$ cat config.mk
export PLATFORM = asap7
export DESIGN_NAME = muldiv_ctrl
export DESIGN_NICKNAME = d
export VERILOG_FILES = /design/src/rtl/muldiv_ctrl.sv
export SDC_FILE = /design/constraint.sdc
export NUM_CORES = 1
export LEC_CHECK = 0
export BUFFER_PORTS_ARGS = -buffer_cell BUFx2_ASAP7_75t_R
export CAP_MARGIN = 20
export CORE_MARGIN = 1.5
export CORE_UTILIZATION = 55
export CORNER = TC
export DETAILED_ROUTE_END_ITERATION = 16
export GPL_TIMING_DRIVEN = 0
export PLACE_DENSITY = 0.75
export RECOVER_POWER = 100
export SLEW_MARGIN = 20
export SYNTH_ARGS = -nofsm -noshare
export SYNTH_HDL_FRONTEND = slang
export SYNTH_SLANG_ARGS = --single-unit
$ cat constraint.sdc
# times in ps, capacitances in fF
create_clock -name clock -period 670 [get_ports clock]
set_input_delay 100.5 -clock clock [delete_from_list [all_inputs] [get_ports clock]]
set_output_delay 100.5 -clock clock [all_outputs]
set_load 10 [all_outputs]
$ cat src/rtl/muldiv_ctrl.sv
// HI/LO multiply-divide unit: 32-step shift-add multiply / restoring divide, then one sign-fix cycle.
// Latency: start edge to HI/LO write is 33 edges; done pulses the cycle after. Starts while busy are dropped.
module muldiv_ctrl (
    input  logic        clock,
    input  logic        reset,
    input  logic        start,
    input  logic [1:0]  op,
    input  logic [31:0] rs_data,
    input  logic [31:0] rt_data,
    input  logic        mf_req,
    output logic        busy,
    output logic        done,
    output logic        stall,
    output logic [31:0] hi,
    output logic [31:0] lo
);
    localparam int         ITER_STEPS = 32;
    localparam logic [4:0] LAST_STEP  = 5'(ITER_STEPS - 1);

    typedef enum logic [1:0] {
        S_IDLE = 2'd0,
        S_ITER = 2'd1,
        S_SIGN = 2'd2
    } state_t;

    state_t      r_state;
    state_t      w_next_state;

    logic [4:0]  r_cnt;
    logic        r_is_div;
    logic        r_neg_q;
    logic        r_neg_r;
    logic        r_done;
    logic [31:0] r_rs;
    logic [31:0] r_b;
    logic [31:0] r_acc_hi;
    logic [31:0] r_acc_lo;
    logic [31:0] r_hi;
    logic [31:0] r_lo;

    logic        w_accept;
    logic        w_signed;
    logic        w_rs_neg;
    logic        w_rt_neg;
    logic [31:0] w_rs_mag;
    logic [31:0] w_rt_mag;
    logic [32:0] w_mul_sum;
    logic [32:0] w_div_sh;
    logic        w_div_ge;
    logic [31:0] w_div_diff;
    logic [63:0] w_prod;
    logic [63:0] w_prod_fix;
    logic [31:0] w_quo_fix;
    logic [31:0] w_rem_fix;

    // ---------------- operand conditioning ----------------
    assign w_accept = (r_state == S_IDLE) && start;
    assign w_signed = ~op[0];
    assign w_rs_neg = w_signed & rs_data[31];
    assign w_rt_neg = w_signed & rt_data[31];
    assign w_rs_mag = w_rs_neg ? (~rs_data + 32'd1) : rs_data;
    assign w_rt_mag = w_rt_neg ? (~rt_data + 32'd1) : rt_data;

    // ---------------- per-step datapath ----------------
    // Multiply: acc_lo holds the multiplier and shifts right as product bits enter from the top.
    assign w_mul_sum = {1'b0, r_acc_hi} + (r_acc_lo[0] ? {1'b0, r_b} : 33'd0);

    // Divide: {acc_hi, acc_lo} is {partial remainder, dividend/quotient}; shift left, trial-subtract.
    assign w_div_sh   = {r_acc_hi, r_acc_lo[31]};
    assign w_div_ge   = (w_div_sh >= {1'b0, r_b});
    assign w_div_diff = w_div_sh[31:0] - r_b;

    // ---------------- sign correction ----------------
    assign w_prod     = {r_acc_hi, r_acc_lo};
    assign w_prod_fix = r_neg_q ? (~w_prod + 64'd1) : w_prod;
    assign w_quo_fix  = r_neg_q ? (~r_acc_lo + 32'd1) : r_acc_lo;
    assign w_rem_fix  = r_neg_r ? (~r_acc_hi + 32'd1) : r_acc_hi;

    // ---------------- FSM: state register ----------------
    always_ff @(posedge clock) begin
        if (reset) begin
            r_state <= S_IDLE;
        end else begin
            r_state <= w_next_state;
        end
    end

    // ---------------- FSM: next state ----------------
    always_comb begin
        w_next_state = r_state;
        case (r_state)
            S_IDLE:  if (start) w_next_state = S_ITER;
            S_ITER:  if (r_cnt == LAST_STEP) w_next_state = S_SIGN;
            S_SIGN:  w_next_state = S_IDLE;
            default: w_next_state = S_IDLE;
        endcase
    end

    // ---------------- FSM: outputs ----------------
    always_comb begin
        busy  = (r_state == S_ITER) || (r_state == S_SIGN);
        done  = r_done;
        stall = busy && (start || mf_req);
        hi    = r_hi;
        lo    = r_lo;
    end

    // ---------------- datapath registers ----------------
    always_ff @(posedge clock) begin
        if (reset) begin
            r_cnt    <= 5'd0;
            r_is_div <= 1'b0;
            r_neg_q  <= 1'b0;
            r_neg_r  <= 1'b0;
            r_done   <= 1'b0;
            r_rs     <= 32'd0;
            r_b      <= 32'd0;
            r_acc_hi <= 32'd0;
            r_acc_lo <= 32'd0;
            r_hi     <= 32'd0;
            r_lo     <= 32'd0;
        end else begin
            r_done <= (r_state == S_SIGN);

            if (w_accept) begin
                r_cnt    <= 5'd0;
                r_is_div <= op[1];
                r_neg_q  <= w_rs_neg ^ w_rt_neg;
                r_neg_r  <= w_rs_neg;
                r_rs     <= rs_data;
                r_b      <= op[1] ? w_rt_mag : w_rs_mag;
                r_acc_hi <= 32'd0;
                r_acc_lo <= op[1] ? w_rs_mag : w_rt_mag;
            end

            if (r_state == S_ITER) begin
                r_cnt <= r_cnt + 5'd1;
                if (r_is_div) begin
                    r_acc_hi <= w_div_ge ? w_div_diff : w_div_sh[31:0];
                    r_acc_lo <= {r_acc_lo[30:0], w_div_ge};
                end else begin
                    r_acc_hi <= w_mul_sum[32:1];
                    r_acc_lo <= {w_mul_sum[0], r_acc_lo[31:1]};
                end
            end

            // A zero divisor still runs the full iteration so latency never depends on operands.
            if (r_state == S_SIGN) begin
                if (!r_is_div) begin
                    r_hi <= w_prod_fix[63:32];
                    r_lo <= w_prod_fix[31:0];
                end else if (r_b == 32'd0) begin
                    r_hi <= r_rs;
                    r_lo <= 32'hFFFF_FFFF;
                end else begin
                    r_hi <= w_rem_fix;
                    r_lo <= w_quo_fix;
                end
            end
        end
    end

endmodule
-- Yosys cells after proc, flatten, opt, wreduce, memory -nomap -nowiden
Index checks and enable logic that the tools add are counted.
- register bits after elaboration: 203
- output and inout port bits: 67
- word-level logic and storage cells: 67
- $add $sub $neg: 8
- order comparisons: 1
- equal/unequal tests: 5
- muxes and demuxes: 24
- bitwise logic cells: 9
- reductions and logical operators: 8
- operators by type and width (operator ; number):
    $mux W32 ; 18
    $add A32 B1 Y32 const B ; 4
    $not A32 Y32 ; 4
    $add A64 B1 Y64 const B ; 1
    $mux W64 ; 1
    $not A64 Y64 ; 1
    $add A32 B32 Y33 ; 1
    $ge A33 B32 Y1 ; 1
    $logic_not A32 Y1 ; 1
    $sub A32 B32 Y32 ; 1
    $mux W5 ; 2
    $add A5 B1 Y5 const B ; 1
    $eq A5 B5 Y1 const B ; 1
    $mux W2 ; 2
    $ne A2 B2 Y1 const B ; 2
    $pmux W2 S2 ; 1
    $and A1 B1 Y1 ; 2
    $eq A2 B1 Y1 const B ; 1
    $eq A2 B2 Y1 const B ; 1
    $logic_and A1 B1 Y1 ; 2
    $logic_not A2 Y1 ; 1
    $logic_or A1 B1 Y1 ; 2
    $reduce_and A2 Y1 ; 1
    $reduce_bool A2 Y1 ; 1
    other kinds (2) ; 2

-- Depth between registers and ports, before layout
Gate-level depths: netlist of run 1.
- word-level depth: 6
- mapped depth: 19
- mapped depth without buffers: 13

-- Least setup slack after synthesis of run 1
No wires, ideal clock.
- path type: register to register
- from: register r_acc_lo[0]
- to: register r_acc_hi[17]
- setup time: 20.0 ps
- arrival: 609.2 ps
- setup slack: 40.8 ps
- stages on the path, launching flop included: 20
- path buffers: 6
- clock period less this slack: 629.2 ps
- cell sequence: DFFHQNx1 -> BUFx3 -> BUFx2 -> BUFx2 -> BUFx2 -> BUFx2 -> BUFx2 -> OR2x2 -> FAx1 -> INVx1 -> OR4x1 -> OA21x2 -> AO21x1 -> AO21x1 -> OA21x2 -> OA21x2 -> OR3x1 -> OA211x2 -> XNOR2x2 -> AO21x1
- cells in the longest elaborated chain, start to end: 4
- ends and longest elaborated chain (element ; line ; text):
    from (decl) ; 37 ; logic [31:0] r_acc_lo;
    from (signal assigned) ; 133 ; r_acc_lo <= op[1] ? w_rs_mag : w_rt_mag;
    from (signal assigned) ; 140 ; r_acc_lo <= {r_acc_lo[30:0], w_div_ge};
    from (signal assigned) ; 143 ; r_acc_lo <= {w_mul_sum[0], r_acc_lo[31:1]};
    $mux W32 ; 66 ; assign w_mul_sum = {1'b0, r_acc_hi} + (r_acc_lo[0] ? {1'b0, r_b} : 33'd0);
    $add A32 B32 Y33 ; 66 ;
    $mux W32 ; 138 ; if (r_is_div) begin
    $mux W32 ; 136 ; if (r_state == S_ITER) begin
    to (signal assigned) ; 139 ; r_acc_hi <= w_div_ge ? w_div_diff : w_div_sh[31:0];
    to (signal assigned) ; 142 ; r_acc_hi <= w_mul_sum[32:1];
    to (decl) ; 36 ; logic [31:0] r_acc_hi;
Every way passes these cells.
A chain may end at the register's enable or synchronous reset.

-- Worst setup path after layout of run 1
- from: register r_acc_lo[0]
- to: register r_acc_hi[29]
Same word-level chain as after synthesis.

==> flow_summary.yaml, run 1 <==
pwr:
  power.leakage_nw: 300
  p_clk_frac: 0.256
  powerDensity_mw_per_mm2: 3830
  netSwitchingFraction: 0.346
  p_int_uw: 764
  combPwrFrac: 0.394
  power_mw: 1.17
  power_switching_uw: 404
  vdd_drop_max_v: 0.00174
  pwr-share-seq: 0.351
sta:
  fin_setup_tns_ps: 0
  finalCritPeriodShare: 0.945
  drv_slew: 0
  tightestPinTransition_ps: 155
  period_needed_ps: 633
  skew_ps: 9.68
  rsz0062_at_grt: "false"
  relSlewSlack: 0.515
  hold_violations: 0
  finalSetupViolCount: 0
  max_freq_mhz: 1580
critical_path:
  required_ps: 743
  r2r-end: "r_acc_hi[29]$_SDFFE_PP0P_"
  r2r-start: "r_acc_lo[0]$_SDFFE_PP0P_"
  r2r_slack_ps: 37
  cp.arrival_ps: 706
  path_max_fanout: 37
  worstSetupStartpointType: "flop"
  rr_worst_depth: 16
  cp-startpoint: "r_acc_lo[0]$_SDFFE_PP0P_"
  cp-end-kind: "flop"
  crit_type: "reg -> reg"
floorplanning:
  start_util: 0.561
  core_um2: 509
  chipHeight_um: 25.8
  die_w_um: 25.8
  num_io_pins: 137
  fp-row-count: 83
  fp.dieArea_um2: 665
route:
  detail_route.wl_per_cell_um: 3.36
  dr_total_vias: 25049
  finalWirelength_um: 9220
  ant_nets: 0
  drt_iter0_drc: 593
  via_per_inst: 9.13
  drc: 0
  drt_first_pass_iters: 4
logic_synthesis:
  syn-cell-area_um2: 286
  synthTopCellsByArea: "DFFHQNx1, XNOR2x2, OA211x2"
  ys_seq_area_frac: 0.207
  syn_nets: 2496
  synth_top_cell_by_area: "DFFHQNx1"
  syn_avg_cell_area_um2: 0.118
  synth_top_cell_area_share: 0.207
  synth_cells: 2424
  yosys_most_used_dff: "DFFHQNx1"
  synthArstFlopShare: 0
  yosysWarnings: 1
  ys_seq_elements: 203
  synth_cell_types: 40
clock_network:
  cts_buffers: 15
  clockBufferDepth: 3
  htreeDepth: 1
  cts.sinks: 203
  cts_tree: "done"
  clk_latency_ps: 89
  root_buffer: "BUFx8"
  clk_pin_slew_ps: 16
placement:
  place_congestion: 0.699
  io_buffer_count: 134
  dp_hpwl_um: 7430
cells_and_area:
  layout-drive-gt1-share: 0.475
  register_area_um2: 59.2
  multi_input_area_um2: 202
  layout.nets: 2644
  nFillCells: 2758
  antenna-diode-count: 0
  areaGrowthSynthToFinish_pct: 6.84
  final_util: 0.599
global_routing:
  busiest_layer: "M2"
  grt_max_degree: 38
  grt_pass1_vias: 21303
  use_m2: 0.362
  grt_usage: 0.158
  grtUsagem3: 0.305
  grt_remaining_overflow: 0
  grtUsagem4: 0.0711
  grt_first_pass_wirelength_um: 13000
run:
  maxCapViolations: 0
min_path:
  hold_path_depth: 2
  whs_endpoint: "r_rs[29]$_SDFFE_PP0P_"
  hold_path_startpoint: "rs_data[29]"
  hold_path_class: "in -> reg"
status:
  status: "complete, no violations"
[worst max-delay path, cell delays in order (launching register included)]
cell and delay (ps):
DFFHQNx1 48, BUFx2 34, BUFx2 47, BUFx3 63, OR2x2 43, FAx1 46
INVx1 23, OR4x1 40, OA21x2 23, AO21x1 26, AND2x2 26, OA211x2 44
OAI21x1 22, AO21x1 39, AO221x1 33, XOR2x2 27, AO31x2 21
[cells by family after synthesis]
family / count (synthesis) / synth area share
simple gates: 776 / 0.248
compound gates: 709 / 0.282
buf+inv: 411 / 0.0845
xor+xnor: 281 / 0.158
flops: 203 / 0.207
fa+ha+maj: 44 / 0.0207
[stage by stage]
stage                     area, um2  setup slack (ps)  hold WS (ps)  instances
after floorplan                 286              40.8          62.4       2424
after global placement          300             -86.3          64.4       2724
after detailed placement        300             -87.8          65.1       2724
after CTS                       305              19.0          50.0       2745
after global routing            305              24.8          49.4       2745
final                           305              37.0          51.5       2745
[state kept, by name (all words and copies together) (netlist names)]
signal    cells
r_is_div      1
lo           32
r_state       2
hi           32
r_neg_r       1
r_cnt         5
r_neg_q       1
r_acc_hi     32
done          1
r_acc_lo     32
r_rs         32
r_b          32
[placed cells by master, fill, tap and decap left out, types with 5 or more instances in the layout]
cell type and instances:
MAJx2 42, AND5x1 19, AO22x1 5, XOR2x2 34
AND2x2 151, INVx1 202, BUFx16f 12, NAND3x1 7
AOI211x1 28, OR4x1 23, AOI21x1 24, AND3x1 72
DFFHQNx1 203, AND4x1 52, XNOR2x2 246, AO222x2 10
OA21x2 120, NAND2x1 170, OAI22x1 6, OR2x2 73
OA222x2 5, AO221x1 53, OAI21x1 31, OA211x2 166
NOR2x1 94, BUFx2 341, OA31x2 6, OR3x1 101
AO32x1 41, AO21x1 202, OR5x1 10
[power groups by stage]
stage                     Sequential [mW]  Clock, mW  Combinational [mW]
after floorplan                     0.415          0               0.377
after global placement              0.420          0               0.447
after detailed placement            0.420          0               0.450
after CTS                           0.410      0.297               0.450
after global routing                0.410      0.306               0.470
final                               0.410      0.299               0.460
[worst max path at each step]
stage | slack, ps | depth (start not counted) | to
after floorplan | 41 | 19 | r_acc_hi[17]$_SDFFE_PP0P_
after global placement | -86 | 19 | r_acc_hi[29]$_SDFFE_PP0P_
after detailed placement | -88 | 19 | r_acc_hi[29]$_SDFFE_PP0P_
after CTS | 19 | 16 | r_acc_hi[29]$_SDFFE_PP0P_
after global routing | 25 | 16 | r_acc_hi[29]$_SDFFE_PP0P_
final | 37 | 16 | r_acc_hi[29]$_SDFFE_PP0P_
[final cells by class]
cell class | instances | share of cell area
inverters | 202 | 0.0289
well taps | 166 | 0.0159
plain buffers | 206 | 0.0494
repair buffers | 134 | 0.0320
clock inverters | 3 | 0.00115
multi-input cells | 1810 | 0.663
flip-flops and latches | 203 | 0.194
clock buffers | 21 | 0.0162
[Yosys cell counts (all sizes together) (52+ instances only)]
cell and count:
AND2 151, AND3 72, AND4 52, AO21 202, AO221 53, BUF 209, DFFHQN 203, INV 202
NAND2 170, NOR2 94, OA21 120, OA211 166, OR2 73, OR3 101, XNOR2 247
[what timing repair did]
action | in CTS | in global routing
endpoints found under the setup margin | 10 | 1
hold buffers | 0 | 0
gates resized for setup | 0 | 1
endpoints found under the hold margin | 0 | 0
setup buffers | 0 | 0
[layer usage]
| metal | share of wire | up-vias | routed length, um |
|---|---|---|---|
| M7 | 0 | - | 0 |
| M6 | 0.0076 | 2 | 70 |
| M5 | 0.028 | 28 | 262 |
| M1 | - | 8790 | - |
| M2 | 0.33 | 13377 | 3050 |
| M3 | 0.45 | 2550 | 4180 |
| M4 | 0.18 | 302 | 1650 |
No activity file was read; power rests on OpenSTA's default activity.
==> inputs of run 2 (changes only) <==
Settings changed: CORE_ASPECT_RATIO set to 0.5, CORE_UTILIZATION 55 to 63, PLACE_DENSITY 0.75 to 0.86.
==> flow_summary.yaml, run 2 (same netlist as run 1, synthesis figures left out) <==
status:
  status: "complete, no violations"
min_path:
  hold_path_class: "in -> reg"
  hold_path_depth: 2
  hold_path_startpoint: "rs_data[6]"
  whs_endpoint: "r_rs[6]$_SDFFE_PP0P_"
pwr:
  p_int_uw: 748
  pwr-share-seq: 0.356
  combPwrFrac: 0.398
  netSwitchingFraction: 0.347
  power_switching_uw: 398
  p_clk_frac: 0.246
  vdd_drop_max_v: 0.00212
  powerDensity_mw_per_mm2: 3770
  power.leakage_nw: 300
sta:
  relSlewSlack: 0.534
  drv_slew: 0
  rsz0062_at_grt: "false"
  finalSetupViolCount: 0
  hold_violations: 0
  period_needed_ps: 637
  max_freq_mhz: 1570
  whs_ps: 50.6
  tightestPinTransition_ps: 149
  finalCritPeriodShare: 0.951
  skew_ps: 11.5
route:
  drc: 0
  finalWirelength_um: 8830
  wl_m4_um: 1920
  dr_total_vias: 25065
  drt_first_pass_iters: 4
  ant_nets: 0
  drt_iter0_drc: 859
  detail_route.wl_per_cell_um: 3.25
  wl_m2_um: 2570
  via_per_inst: 9.24
  wl_m3_um: 3970
critical_path:
  r2r-start: "r_acc_lo[0]$_SDFFE_PP0P_"
  crit_type: "reg -> reg"
  required_ps: 738
  rr_worst_depth: 16
  cp-end-kind: "flop"
  cp.arrival_ps: 705
  path_max_fanout: 37
  r2r-end: "r_acc_hi[29]$_SDFFE_PP0P_"
  r2r_slack_ps: 33
  worstSetupStartpointType: "flop"
clock_network:
  clk_pin_slew_ps: 19
  cts_buffers: 13
  cts.sinks: 203
  clk_latency_ps: 90
  cts_tree: "done"
  clockBufferDepth: 3
  htreeDepth: 1
  root_buffer: "BUFx8"
  cts_setup_buffers: 0
global_routing:
  grt_usage: 0.170
  grt_pass1_vias: 21480
  grt_max_degree: 38
  grt_first_pass_wirelength_um: 12600
  grt_remaining_overflow: 0
cells_and_area:
  nFillCells: 2377
  register_area_um2: 59.2
  final_cell_mix: "BUFx2, XNOR2x2, DFFHQNx1, INVx1, AO21x1"
  antenna-diode-count: 0
  areaGrowthSynthToFinish_pct: 6.45
  multi_input_area_um2: 202
  layout.nets: 2642
  layout_commonest_cell: "BUFx2"
  layout-drive-gt1-share: 0.474
  layoutNonFillerInstCount: 2714
floorplanning:
  core_um2: 447
  fp.dieArea_um2: 598
  start_util: 0.640
  fp-row-count: 55
  num_io_pins: 137
  die_w_um: 33.1
  chipHeight_um: 18.1
placement:
  place_congestion: 0.695
  place_inst: 2696
  dp_hpwl_um: 7010
  io_buffer_count: 134
run:
  maxCapViolations: 0
## run 2: changes by cell type in the layout (fill, tap and decap cells not counted), sizes merged
cell     change
BUF          -3
CKINVDC      +1
INV          -1
## run 2: timing repair
item / 4_1_cts / 5_1_grt
hold endpoints to repair: 0 / 0
resized for setup: 0 / 1
hold buffers: 0 / 0
endpoints found under the setup margin: 10 / 1
gates cloned: 0 / 0
## run 2: through the flow
stage	TNS, ps	setup slack (ps)	total power [mW]	cell area (um2)	util
after global placement	-499	-84.4	0.863	300	0.671
after global routing	0	19.8	1.16	304	0.681
final	0	32.6	1.15	304	0.681
after CTS	0	17.2	1.13	304	0.681
after floorplan	0	40.8	0.792	286	-
after detailed placement	-520	-85.0	0.866	300	0.671
## run 2: critical path, cell delays in order, from the launching register on
cell	delay, ps
DFFHQNx1	49
BUFx2	38
BUFx2	47
BUFx3	63
OR2x2	43
FAx1	45
INVx1	23
OR4x1	41
OA21x2	23
AO21x1	26
AND2x2	25
OA211x2	41
OAI21x1	21
AO21x1	39
AO221x1	36
XOR2x2	27
AO31x2	21
## run 2: worst max path at each step
stage	start	endpoint	cells past startpoint
after floorplan	r_acc_lo[0]$_SDFFE_PP0P_	r_acc_hi[17]$_SDFFE_PP0P_	19
after global placement	r_acc_lo[0]$_SDFFE_PP0P_	r_acc_hi[29]$_SDFFE_PP0P_	19
after detailed placement	r_acc_lo[0]$_SDFFE_PP0P_	r_acc_hi[29]$_SDFFE_PP0P_	19
after CTS	r_acc_lo[0]$_SDFFE_PP0P_	r_acc_hi[29]$_SDFFE_PP0P_	16
after global routing	r_acc_lo[0]$_SDFFE_PP0P_	r_acc_hi[29]$_SDFFE_PP0P_	16
final	r_acc_lo[0]$_SDFFE_PP0P_	r_acc_hi[29]$_SDFFE_PP0P_	16
## run 2: area by class of cell
| class | count | area share |
|---|---|---|
| plain buffers | 206 | 0.0496 |
| clock buffers | 18 | 0.0146 |
| clock inverters | 3 | 0.00177 |
| inverters | 202 | 0.0290 |
| multi-input cells | 1810 | 0.665 |
| flip-flops and latches | 203 | 0.195 |
| well taps | 138 | 0.0132 |
| repair buffers | 134 | 0.0321 |
## run 2: routing by layer
metal,up-vias,track usage,part of all wire
M1,8784,-,-
M2,13101,0.367,0.29
M3,2747,0.334,0.45
M4,403,0.0931,0.22
M5,28,0.0348,0.039
M6,2,0,0.0031
M7,-,0,0
## run 2: power by group through the flow
| stage | registers, mW | logic [mW] | clock network [mW] |
|---|---|---|---|
| floorplan | 0.415 | 0.377 | 0 |
| global placement | 0.419 | 0.444 | 0 |
| detailed placement | 0.420 | 0.446 | 0 |
| CTS | 0.408 | 0.447 | 0.278 |
| global route | 0.408 | 0.466 | 0.288 |
| finish | 0.408 | 0.457 | 0.282 |
